## src/rtl/systolic_sequencer.sv

```systemverilog
// Instruction sequencer for the systolic array: decodes 5-bit words and drives load/feed/flush/drain strobes.
// Optional busy-cycle performance counter is enabled with `define SEQ_PERF_CNT_EN.
module systolic_sequencer #(
  parameter int ARRAY_N      = 4,
  parameter int FLUSH_CYCLES = 7
) (
  input  logic                       clk,
  input  logic                       rst,
  input  logic                       start,
  input  logic [4:0]                 instruction,
  output logic                       systolic_array_done,
  output logic                       busy,
  output logic                       w_load,
  output logic [$clog2(ARRAY_N)-1:0] w_row,
  output logic [2:0]                 w_bank,
  output logic                       acc_clear,
  output logic                       a_valid,
  output logic [2:0]                 a_idx,
  output logic                       r_shift,
  output logic [$clog2(ARRAY_N)-1:0] r_row,
  output logic [15:0]                busy_cycles
);

  localparam int RW = $clog2(ARRAY_N);
  localparam int FW = (FLUSH_CYCLES > 1) ? $clog2(FLUSH_CYCLES) : 1;
  localparam logic [RW-1:0] ROW_LAST   = RW'(ARRAY_N - 1);
  localparam logic [FW-1:0] FLUSH_LAST = FW'(FLUSH_CYCLES - 1);

  typedef enum logic [1:0] {
    OP_NOP     = 2'b00,
    OP_LOAD_W  = 2'b01,
    OP_COMPUTE = 2'b10,
    OP_DRAIN   = 2'b11
  } opcode_t;

  typedef enum logic [2:0] {
    S_IDLE,
    S_LOAD_W,
    S_CLEAR,
    S_FEED,
    S_FLUSH,
    S_DRAIN,
    S_DONE,
    S_SETTLE
  } state_t;

  state_t        state_q, state_d;
  logic          busy_q, busy_d;
  logic [2:0]    field_q, field_d;
  logic [RW-1:0] row_q, row_d;
  logic [2:0]    feed_q, feed_d;
  logic [FW-1:0] flush_q, flush_d;

  // NOTE: sequential state uses non-blocking assignments so every register samples pre-edge values.
  always_ff @(posedge clk) begin
    if (rst) begin
      state_q <= S_IDLE;
      busy_q  <= 1'b0;
      field_q <= '0;
      row_q   <= '0;
      feed_q  <= '0;
      flush_q <= '0;
    end else begin
      state_q <= state_d;
      busy_q  <= busy_d;
      field_q <= field_d;
      row_q   <= row_d;
      feed_q  <= feed_d;
      flush_q <= flush_d;
    end
  end

  // NOTE: every variable gets a default first so no path through the case can infer a latch.
  always_comb begin
    state_d = state_q;
    busy_d  = busy_q;
    field_d = field_q;
    row_d   = row_q;
    feed_d  = feed_q;
    flush_d = flush_q;
    unique case (state_q)
      S_IDLE: begin
        if (!busy_q) begin
          busy_d = start;
        end else if (instruction == 5'd0) begin
          busy_d = 1'b0;
        end else begin
          field_d = instruction[2:0];
          row_d   = '0;
          feed_d  = '0;
          flush_d = '0;
          unique case (opcode_t'(instruction[4:3]))
            OP_NOP:     state_d = S_DONE;
            OP_LOAD_W:  state_d = S_LOAD_W;
            OP_COMPUTE: state_d = S_CLEAR;
            OP_DRAIN:   state_d = S_DRAIN;
            default:    state_d = S_IDLE;
          endcase
        end
      end
      S_LOAD_W, S_DRAIN: begin
        if (row_q == ROW_LAST) begin
          row_d   = '0;
          state_d = S_DONE;
        end else begin
          row_d = row_q + 1'b1;
        end
      end
      S_CLEAR: state_d = S_FEED;
      S_FEED: begin
        if (feed_q == field_q) begin
          feed_d  = '0;
          state_d = S_FLUSH;
        end else begin
          feed_d = feed_q + 3'd1;
        end
      end
      S_FLUSH: begin
        if (flush_q == FLUSH_LAST) begin
          flush_d = '0;
          state_d = S_DONE;
        end else begin
          flush_d = flush_q + 1'b1;
        end
      end
      S_DONE:   state_d = S_SETTLE;
      S_SETTLE: state_d = S_IDLE;
      default:  state_d = S_IDLE;
    endcase
  end

  // Strobes and indices are pure decodes of registered state; indices read zero outside their state.
  assign busy                = busy_q;
  assign systolic_array_done = (state_q == S_DONE);
  assign w_load              = (state_q == S_LOAD_W);
  assign w_row               = w_load ? row_q : '0;
  assign w_bank              = w_load ? field_q : '0;
  assign acc_clear           = (state_q == S_CLEAR);
  assign a_valid             = (state_q == S_FEED);
  assign a_idx               = a_valid ? feed_q : '0;
  assign r_shift             = (state_q == S_DRAIN);
  assign r_row               = r_shift ? row_q : '0;

`ifdef SEQ_PERF_CNT_EN
  logic [15:0] perf_q;

  always_ff @(posedge clk) begin
    if (rst || (!busy_q && start)) begin
      perf_q <= '0;
    end else if (busy_q && perf_q != 16'hFFFF) begin
      perf_q <= perf_q + 16'd1;
    end
  end

  assign busy_cycles = perf_q;
`else
  assign busy_cycles = '0;
`endif

endmodule

```

## config.mk

```make
export PLATFORM = asap7
export DESIGN_NAME = systolic_sequencer
export DESIGN_NICKNAME = d
export VERILOG_FILES = /design/src/rtl/systolic_sequencer.sv
export SDC_FILE = /design/constraint.sdc
export NUM_CORES = 1
export LEC_CHECK = 0
export BUFFER_PORTS_ARGS = -buffer_cell BUFx3_ASAP7_75t_R
export CORE_MARGIN = 1
export CORE_UTILIZATION = 55
export CORNER = WC
export DETAILED_ROUTE_END_ITERATION = 6
export PLACE_DENSITY = 0.84
export SYNTH_ARGS = -nofsm -noshare
export SYNTH_HDL_FRONTEND = slang
export SYNTH_SLANG_ARGS = --single-unit
```

## constraint.sdc

```tcl
# times in ps, capacitances in fF
create_clock -name clk -period 970 [get_ports clk]
set_input_delay 242.5 -clock clk [delete_from_list [all_inputs] [get_ports clk]]
set_output_delay 242.5 -clock clk [all_outputs]
set_load 1 [all_outputs]
```

==> summary.md, run 1 <==
| Metric | Value |
|---|---|
| Drt drc | 0 |
| M4 usage | 3.35% |
| Register area share after synthesis | 27.5% |
| Endpoints failing setup | 0 |
| First-pass GRT wire length | 471 um |
| R2r worst-path depth | 4 |
| Final hold violations | 0 |
| Layout area overhead | 14.0% |
| CTS tree | done |
| Post-CTS Setup Inserts | 0 |
| Crit path to | w_bank[0] |
| Cells after synthesis | 140 |
| Xor and xnor fraction of the mapped netlist area | 4.03% |
| Reg2Reg Setup Slack | 567 ps |
| Cell variety after synth | 26 |
| Total grt overflow | 0 |
| Root buffer cell | BUFx2 |
| H-tree depth | 1 |
| P_leak | 238 nW |
| Area share of fa/ha/maj cells after synthesis | 0% |
| Commonest non-fill, non-tap cell in the layout | BUFx3 |
| Clock skew | 6.98 ps |
| Max Fclk | 1.50 GHz |
| Sw Ratio | 38.6% |
| Critical path fanouts, max | 13 |
| Placer Congestion | 0.527 |
| Vias | 1130 |
| Fin crit share | 68.7% |
| Wire length on M3 | 136 um |
| YS warnings | 1 |
| Crit end category | output pin |
| Register bit total from synthesis | 15 |
| Global Route M2 Usage | 13.7% |
| Post_cts resized | 0 |
| CP arrival | 423 ps |
| Compound-cell area share of the yosys netlist | 20.9% |
| Pwr Density | 3920 nW/um2 |
| Die area | 54.5 um2 |
| WHS | 108 ps |
| Largest net degree at the start of global routing | 14 |
| RSZ-0062 raised after global routing | no |
| Fin crit period | 666 ps |
| Max clock buf depth | 2 |
| Most frequent cells in the layout | BUFx3, TIELOx1, DFFHQNx1 |
| Gr usage total | 6.82% |
| Max-Cap Viols | 0 |
| I/O Pins | 40 |
| M3 Track Usage GR | 13.6% |
| Core Area | 27.4 um2 |
| Sequential Power Share | 36.9% |
| Post-synthesis simple-gate area fraction | 31.3% |
| Startpoint Class | flip-flop |
| Vias/cell | 5.77 |
| CP startpoint | state_q[2]$_SDFFE_PP0P_ |
| Relative slew slack | 52.9% |
| Fraction of layout cells with a size suffix above 1 | 32.3% |
| Worst VDD drop | 2040 uV |
| Required time of the critical path | 728 ps |
| Clk slew on worst S/H paths | 46 ps |
| Mapped cell area | 15.9 um2 |
| Clock tree sinks | 15 |
| Die extent in x | 7.38 um |
| Clock power frac | 15.0% |
| Antenna-violating nets left | 0 |
| Number of global-route vias before repair | 1127 |
| Pint | 0.0000434 W |
| Combinational Power Share | 48.1% |
| Sw power | 0.0000274 W |
| Gr busiest metal | M2 |
| Final HPWL DP | 237 um |
| WL final | 285 um |
| DR WL M4 | 28 um |
| Nets@finish | 167 |
| Skew-Pair Late Insertion Delay | 66 ps |
| Initial DRC count | 14 |
| Cts hold-fix bufs | 0 |
| Row count | 19 |
| DRT M2 WL | 100 um |
| CTS buffer count | 3 |
| Crit Path Class | reg2out |
| Worst Hold Class | reg2reg |
| Reg2reg start | state_q[2]$_SDFFE_PP0P_ |
| Starting Density | 58.1% |
| Slew Limit Fails | 0 |
| Setup total negative slack | 0 ps |
| DR WL/cell | 1.45 um |
| Number of buffers added on ports | 23 |
| R2R Path End | state_q[0]$_SDFFE_PP0P_ |
| Worst Max-Slew Pin Slew | 151 ps |
| Status | finished clean |
| Largest family of logic cells by synthesized area | simple AND/OR/NAND/NOR gates |
| Pre-antenna DRT Iters | 2 |
| Mean Syn Cell Area | 0.114 um2 |
| Die Ht | 7.38 um |
| N_diodes | 0 |
==> how the worst min path moves through the flow <==
stage / cells after the start / startpoint / endpoint / slack, ps
global route: 2 / flush_q[2]$_SDFFE_PP0P_ / flush_q[2]$_SDFFE_PP0P_ / 114
CTS: 2 / flush_q[2]$_SDFFE_PP0P_ / flush_q[2]$_SDFFE_PP0P_ / 111
floorplan: 2 / flush_q[2]$_SDFFE_PP0P_ / flush_q[2]$_SDFFE_PP0P_ / 104
detailed placement: 2 / flush_q[2]$_SDFFE_PP0P_ / flush_q[2]$_SDFFE_PP0P_ / 111
finish: 2 / flush_q[1]$_SDFFE_PP0P_ / flush_q[2]$_SDFFE_PP0P_ / 108
global placement: 2 / flush_q[2]$_SDFFE_PP0P_ / flush_q[2]$_SDFFE_PP0P_ / 107
==> sequential cells by signal (all words and copies together), names as in the netlist <==
name / count
state_q: 3
row_q: 2
flush_q: 3
busy: 1
field_q: 3
feed_q: 3
==> power groups by stage <==
stage | registers [W] | logic, W | clock network, W
final | 0.0000262 | 0.0000342 | 0.0000107
after global routing | 0.0000266 | 0.0000356 | 0.0000112
after CTS | 0.0000262 | 0.0000341 | 0.0000108
after detailed placement | 0.0000269 | 0.0000340 | 0
after global placement | 0.0000268 | 0.0000336 | 0
after floorplan | 0.0000249 | 0.0000342 | 0
==> synth_stat cells <==
master    count  area (um2)
BUFx2        21        1.53
INVx2         1      0.0583
NAND2x1      11       0.962
NOR2x1       13        1.14
OR4x1         1       0.102
BUFx6f        3       0.437
OA21x2        6       0.612
DFFHQNx1     15        4.37
AOI21x1       6       0.700
AO22x1        1       0.131
OR5x1         1       0.117
AO21x1        7       0.612
NAND2x2       1       0.146
OR2x4         1       0.117
INVx1        12       0.525
XOR2x2        4       0.642
OR3x1        11       0.962
AND2x2        2       0.175
AOI211x1      3       0.525
NAND3x1       1       0.160
OR2x2         2       0.175
OA211x2       5       0.583
AND2x4        1       0.146
AO221x2       1       0.160
AND3x1        9       0.787
TIELOx1       1      0.0437
==> logic make-up (layout without fill, tap and decap cells) <==
logic type | after synthesis | after routing
buffers and inverters | 37 | 40
AO/OA/AOI/OAI | 29 | 29
AND/OR/NAND/NOR | 54 | 54
flip-flops | 15 | 15
XOR/XNOR | 4 | 4
other | 1 | 16
==> stage by stage <==
stage / total power [W] / worst slack, ps / instance area [um2] / std cells / util (%)
after floorplan: 0.0000592 / 434 / 16.6 / 155 / -
after global placement: 0.0000604 / 395 / 17.7 / 192 / 64.6
after detailed placement: 0.0000608 / 388 / 17.7 / 192 / 64.6
after CTS: 0.0000711 / 306 / 18.2 / 196 / 66.2
after global routing: 0.0000735 / 288 / 18.2 / 196 / 66.2
final: 0.0000711 / 304 / 18.2 / 196 / 66.2
==> per-layer routing <==
metal	up-vias	part of all wire, %
M5	0	6.3
M4	24	9.8
M2	573	35
M6	0	0
M1	467	-
M7	-	0
M3	66	48
==> worst max-delay path: stages, from the launching register on <==
cell and delay (ps):
DFFHQNx1 147, INVx1 62, OR3x1 90, NOR2x1 26
BUFx3 31
==> cell type report <==
cell class,count,area (um2)
Fill cell,153,9.27
Multi-Input combinational cell,87,8.95
Sequential cell,15,4.37
Timing Repair Buffer,23,2.01
Tap cell,38,1.11
Tie cell,16,0.700
Inverter,13,0.583
Clock buffer,4,0.423
Power figures use the tool's default switching activity.
==> inputs of run 2 (changes only) <==
--- a/config.mk
+++ b/config.mk
@@ -7,10 +7,10 @@
 export LEC_CHECK = 0
 export BUFFER_PORTS_ARGS = -buffer_cell BUFx3_ASAP7_75t_R
 export CORE_MARGIN = 1
-export CORE_UTILIZATION = 55
+export CORE_UTILIZATION = 46
 export CORNER = WC
 export DETAILED_ROUTE_END_ITERATION = 6
-export PLACE_DENSITY = 0.84
+export PLACE_DENSITY = 0.76
 export SYNTH_ARGS = -nofsm -noshare
 export SYNTH_HDL_FRONTEND = slang
 export SYNTH_SLANG_ARGS = --single-unit
==> constraint.sdc (replaced) <==
# times in ps, capacitances in fF
create_clock -name clk -period 585 [get_ports clk]
set_input_delay 146.25 -clock clk [delete_from_list [all_inputs] [get_ports clk]]
set_output_delay 146.25 -clock clk [all_outputs]
set_load 1 [all_outputs]
==> summary.md, run 2 (synthesis gave the netlist of run 1 again) <==
| Metric | Value |
|---|---|
| Status | finished clean |
| CTS buffer count | 3 (unchanged) |
| Clock skew | 4.56 ps (-2.43 ps) |
| Crit end category | output pin |
| Die area | 62.1 um2 (+14%) |
| Starting Density | 48.1% (-9.9 points) |
| Critical path fanouts, max | 6 (-7) |
| Vias/cell | 5.73 (-0.68%) |
| CP max stage delay | 126 ps (-21 ps) |
| Depth of the worst hold-timing path | 2 (unchanged) |
| Post-CTS Setup Inserts | 0 (unchanged) |
| Final Util | 55.1% (-11 points) |
| Fin crit share | 91.2% |
| Placer Congestion | 0.475 (-9.9%) |
| First-pass GRT wire length | 474 um (+0.64%) |
| CP arrival | 387 ps (-36 ps) |
| Sequential Area | 4.37 um2 (unchanged) |
| Root buffer cell | BUFx2 |
| Crit Path Class | reg2out |
| Non-Filler Instances | 201 (+2.6%) |
| Pwr Density | 6230 nW/um2 (+59%) |
| Initial DRC count | 41 (+27) |
| Die extent in x | 7.88 um (+6.8%) |
| WL final | 281 um (-1.4%) |
| Die Ht | 7.88 um (+6.8%) |
| Number of buffers added on ports | 23 (unchanged) |
| Worst slack, placed | 129 ps (-259 ps) |
| Max clock buf depth | 2 (unchanged) |
| Endpoints failing setup | 0 (unchanged) |
| Gr usage total | 5.99% (-0.83 points) |
| Total grt overflow | 0 (unchanged) |
| Required time of the critical path | 439 ps (-289 ps) |
| Nets@finish | 168 (+0.60%) |
| Cells along the critical path | INVx1, OR3x1, NOR2x1, BUFx3 |
| Skew-Pair Late Insertion Delay | 63 ps (-2 ps) |
| H-tree depth | 1 (unchanged) |
| Final worst slack | 51.7 ps (-252 ps) |
| Most frequent cells in the layout | BUFx3, TIELOx1, DFFHQNx1 |
| Core Area | 33.1 um2 (+21%) |
| Clock tree sinks | 15 (unchanged) |
| Fraction of layout cells with a size suffix above 1 | 32.7% (+0.43 points) |
| Vias | 1151 (+1.9%) |
| CP top delay family | flip-flops |
| Antenna-violating nets left | 0 (unchanged) |
| Cts hold-fix bufs | 0 (unchanged) |
| Commonest non-fill, non-tap cell in the layout | BUFx3 |
| Drt drc | 0 (unchanged) |
| Worst Max-Slew Pin Slew | 127 ps (-23.2 ps) |
| Critical path depth in cells | 4 (unchanged) |
| Multi-input logic area | 8.95 um2 (unchanged) |
| R2r worst-path depth | 5 (+1) |
| Row count | 21 (+2) |
| Fillers | 187 (+22%) |
| Final HPWL DP | 231 um (-2.8%) |
| Number of global-route vias before repair | 1113 (-1.2%) |
| I/O Pins | 40 (unchanged) |
| Relative slew slack | 60.2% (+7.3 points) |
| CP Buf/Inv Count | 2 (unchanged) |
| Startpoint Class | flip-flop |
| Max Fclk | 1.88 GHz |
| Slew Limit Fails | 0 (unchanged) |
| DR WL/cell | 1.40 um (-3.9%) |
| Worst VDD drop | 3850 uV (+89%) |
| Final hold violations | 0 (unchanged) |
| Placed insts | 197 (+2.6%) |
| Max stage delay cell, worst path | DFFHQNx1 |
| Largest net degree at the start of global routing | 13 (-1) |
| CTS tree | done |
| Layout area overhead | 14.4% |
| Setup total negative slack | 0 ps (unchanged) |
| Worst Hold Class | reg2reg |
| Clk slew on worst S/H paths | 42 ps (-4 ps) |
| Fin crit period | 533 ps |
| Pre-antenna DRT Iters | 2 (unchanged) |
| Post_cts resized | 0 (unchanged) |
| Max-Cap Viols | 0 (unchanged) |
| P_leak | 235 nW (-0.91%) |
| RSZ-0062 raised after global routing | no |
| N_diodes | 0 (unchanged) |
-- run 2: changes by cell type in the layout (fill, tap and decap cells not counted) --
cell and delta:
BUFx2 +2, BUFx10 -1
-- run 2: final cells by class --
type                    instances  share of cell area [%]
multi-input cells              87                    49.2
tie cells                      16                    3.84
clock buffers                   4                    1.60
repair buffers                 24                    11.4
inverters                      13                    3.20
flip-flops and latches         15                    24.0
well taps                      42                    6.73
-- run 2: path summary, 6_finish.rpt --
check                          startpoint                      end  slack (ps)
hold / removal    flush_q[2]$_SDFFE_PP0P_  flush_q[2]$_SDFFE_PP0P_         111
setup / recovery  state_q[1]$_SDFFE_PP0P_                w_bank[1]          52
hold reg to reg   flush_q[2]$_SDFFE_PP0P_  flush_q[2]$_SDFFE_PP0P_         111
setup reg to reg  state_q[0]$_SDFFE_PP0P_  state_q[0]$_SDFFE_PP0P_         191
-- run 2: layer usage --
layer	global-route usage (%)	wire length, um
M3	11.7	133
M5	3.75	21
M6	0	0
M2	11.9	100
M4	2.22	25
M7	0	0
-- run 2: metrics by stage --
| step | total power, W | hold WS (ps) | instance area [um2] |
|---|---|---|---|
| 6_report | 0.000113 | 111 | 18.2 |
| 5_1_grt | 0.000118 | 108 | 18.2 |
| 4_1_cts | 0.000114 | 109 | 18.2 |
| 3_5_place_dp | 0.000101 | 113 | 17.9 |
| 3_3_place_gp | 0.000100 | 108 | 17.9 |
| 2_1_floorplan | 0.0000980 | 104 | 16.6 |
-- run 2: tightest hold or removal path, cell delays in order, from the launching register on --
cell and delay, ps:
DFFHQNx1 91, AO21x1 32, AOI21x1 13
-- run 2: power by group --
part	switching [W]	total, W	internal (W)
Clock	0.00000754	0.0000129	0.00000540
Combinational	0.0000294	0.0000584	0.0000288
Sequential	0.00000826	0.0000421	0.0000338
==> inputs of run 3 (changes only) <==
--- a/config.mk
+++ b/config.mk
@@ -5,11 +5,12 @@
 export SDC_FILE = /design/constraint.sdc
 export NUM_CORES = 1
 export LEC_CHECK = 0
-export BUFFER_PORTS_ARGS = -buffer_cell BUFx3_ASAP7_75t_R
 export CORE_MARGIN = 1
-export CORE_UTILIZATION = 46
+export CORE_UTILIZATION = 56
 export CORNER = WC
 export DETAILED_ROUTE_END_ITERATION = 6
+export DONT_BUFFER_PORTS = 1
+export GPL_TIMING_DRIVEN = 0
 export PLACE_DENSITY = 0.76
 export SYNTH_ARGS = -nofsm -noshare
 export SYNTH_HDL_FRONTEND = slang
==> summary.md, run 3 (synthesis gave the netlist of run 1 again) <==
| Metric | Value |
|---|---|
| Layout area overhead | 12.9% |
| H-tree depth | 1 (unchanged) |
| Slew Limit Fails | 0 (unchanged) |
| Pre-antenna DRT Iters | 4 (+2) |
| CP top delay family | buffers and inverters |
| P_leak | 228 nW (-3.0%) |
| Depth of the worst hold-timing path | 2 (unchanged) |
| Most frequent cells in the layout | BUFx2, TIELOx1, DFFHQNx1 |
| Endpoints failing setup | 0 (unchanged) |
| Crit Path Class | reg2out |
| Final worst slack | 44.4 ps (-7.27 ps) |
| CP Buf/Inv Count | 4 (+2) |
| Vias/cell | 5.63 (-1.7%) |
| Core Area | 27.1 um2 (-18%) |
| Largest net degree at the start of global routing | 11 (-2) |
| Cts hold-fix bufs | 0 (unchanged) |
| Startpoint Class | flip-flop |
| Clk slew on worst S/H paths | 42 ps (about the same) |
| Die area | 53.8 um2 (-13%) |
| Fraction of layout cells with a size suffix above 1 | 32.7% (unchanged) |
| N_diodes | 0 (unchanged) |
| Worst Max-Slew Pin Slew | 107 ps (-20.9 ps) |
| Clock tree sinks | 15 (unchanged) |
| Row count | 19 (-9.5%) |
| Fin crit period | 541 ps (+7.27 ps) |
| Reg2Reg Setup Slack | 180 ps (-11 ps) |
| Max Fclk | 1.85 GHz (-1.3%) |
| CP max stage delay | 106 ps (-20 ps) |
| First-pass GRT wire length | 478 um (+0.84%) |
| Initial DRC count | 41 (unchanged) |
| Post-CTS Setup Inserts | 0 (unchanged) |
| Cells along the critical path | BUFx2, INVx1, OR3x1, BUFx2, INVx1 |
| Pwr Density | 6450 nW/um2 (+3.6%) |
| Gr usage total | 7.16% (+1.2 points) |
| Worst VDD drop | 3560 uV (-7.7%) |
| Starting Density | 58.6% (+10 points) |
| Commonest non-fill, non-tap cell in the layout | BUFx2 |
| RSZ-0062 raised after global routing | no |
| Clock skew | 4.32 ps (-0.234 ps) |
| Placer Congestion | 0.496 (+4.4%) |
| Total grt overflow | 0 (unchanged) |
| Crit end category | output pin |
| Root buffer cell | BUFx2 |
| Antenna-violating nets left | 0 (unchanged) |
| Die extent in x | 7.33 um (-7.0%) |
| Fillers | 154 (-18%) |
| Max clock buf depth | 2 (unchanged) |
| Critical path depth in cells | 5 (+1) |
| Max stage delay cell, worst path | DFFHQNx1 |
| WL final | 286 um (+1.8%) |
| Post-route cell area | 18.0 um2 (-1.3%) |
| Max-Cap Viols | 0 (unchanged) |
| Number of global-route vias before repair | 1120 (+0.63%) |
| Worst slack, placed | 122 ps (-7.27 ps) |
| Crit path to | w_load |
| Final hold violations | 0 (unchanged) |
| Final HPWL DP | 232 um (+0.43%) |
| Placed insts | 193 (-2.0%) |
| CP startpoint | state_q[2]$_SDFFE_PP0P_ |
| Skew-Pair Late Insertion Delay | 64 ps (about the same) |
| Placed Area | 17.7 um2 (-1.3%) |
| R2R Path End | state_q[0]$_SDFFE_PP0P_ |
| Die Ht | 7.33 um (-7.0%) |
| Vias | 1109 (-3.6%) |
| Required time of the critical path | 439 ps (about the same) |
| Worst Hold Class | in2reg |
| Fin crit share | 92.4% (+1.2 points) |
| I/O Pins | 40 (unchanged) |
| Nets@finish | 168 (unchanged) |
| Number of buffers added on ports | 0 (-100%) |
| CP arrival | 394 ps (+7 ps) |
| CTS buffer count | 3 (unchanged) |
| Relative slew slack | 66.7% (+6.5 points) |
| Non-Filler Instances | 197 (-2.0%) |
| R2r worst-path depth | 6 (+1) |
| DR WL/cell | 1.45 um (+3.8%) |
| Status | finished clean |
| Reg2reg start | state_q[1]$_SDFFE_PP0P_ |
| Drt drc | 0 (unchanged) |
| PnR Total Power | 0.000116 W (+2.2%) |
| Setup total negative slack | 0 ps (unchanged) |
| CTS tree | done |
| Critical path fanouts, max | 10 (+4) |
| Post_cts resized | 0 (unchanged) |
## run 3: changes by cell type in the layout (fill, tap and decap cells not counted)
cell / before / now
BUFx3: 23 / 0
BUFx2: 5 / 25
BUFx6f: 0 / 3
## run 3: where the power goes
| group | internal, W | switching (W) | total (W) |
|---|---|---|---|
| clock network | 0.00000540 | 0.00000757 | 0.0000130 |
| registers | 0.0000338 | 0.00000725 | 0.0000411 |
| logic | 0.0000308 | 0.0000309 | 0.0000619 |
## run 3: through the flow
stage / hold WS, ps / utilization, %
floorplan: 104 / -
global placement: 108 / 65.1
detailed placement: 110 / 65.1
CTS: 94.0 / 66.2
global route: 92.2 / 66.2
finish: 96.2 / 66.2
## run 3: worst min path at each step
stage,from,endpoint,slack [ps]
global placement,flush_q[2]$_SDFFE_PP0P_,flush_q[2]$_SDFFE_PP0P_,108
CTS,rst,row_q[1]$_SDFFE_PP0P_,94
floorplan,flush_q[2]$_SDFFE_PP0P_,flush_q[2]$_SDFFE_PP0P_,104
global route,rst,row_q[1]$_SDFFE_PP0P_,92
finish,rst,row_q[1]$_SDFFE_PP0P_,96
detailed placement,flush_q[2]$_SDFFE_PP0P_,flush_q[2]$_SDFFE_PP0P_,110
## run 3: metal layers
layer	vias up	routed length (um)	global-route usage, %	part of all wire, %
M1	469	-	-	-
M2	549	103	14.0	36
M3	67	128	13.8	45
M4	24	34	3.70	12
M5	0	20	3.79	7.0
M6	0	0	0	0
M7	-	0	0	0
## run 3: area by class of cell
cell class	instances	area (um2)	share of cell area, %
Multi-Input combinational cell	87	8.95	49.8
Sequential cell	15	4.37	24.3
Buffer	24	1.97	10.9
Tap cell	38	1.11	6.16
Tie cell	16	0.700	3.89
Inverter	13	0.583	3.24
Clock buffer	4	0.292	1.62
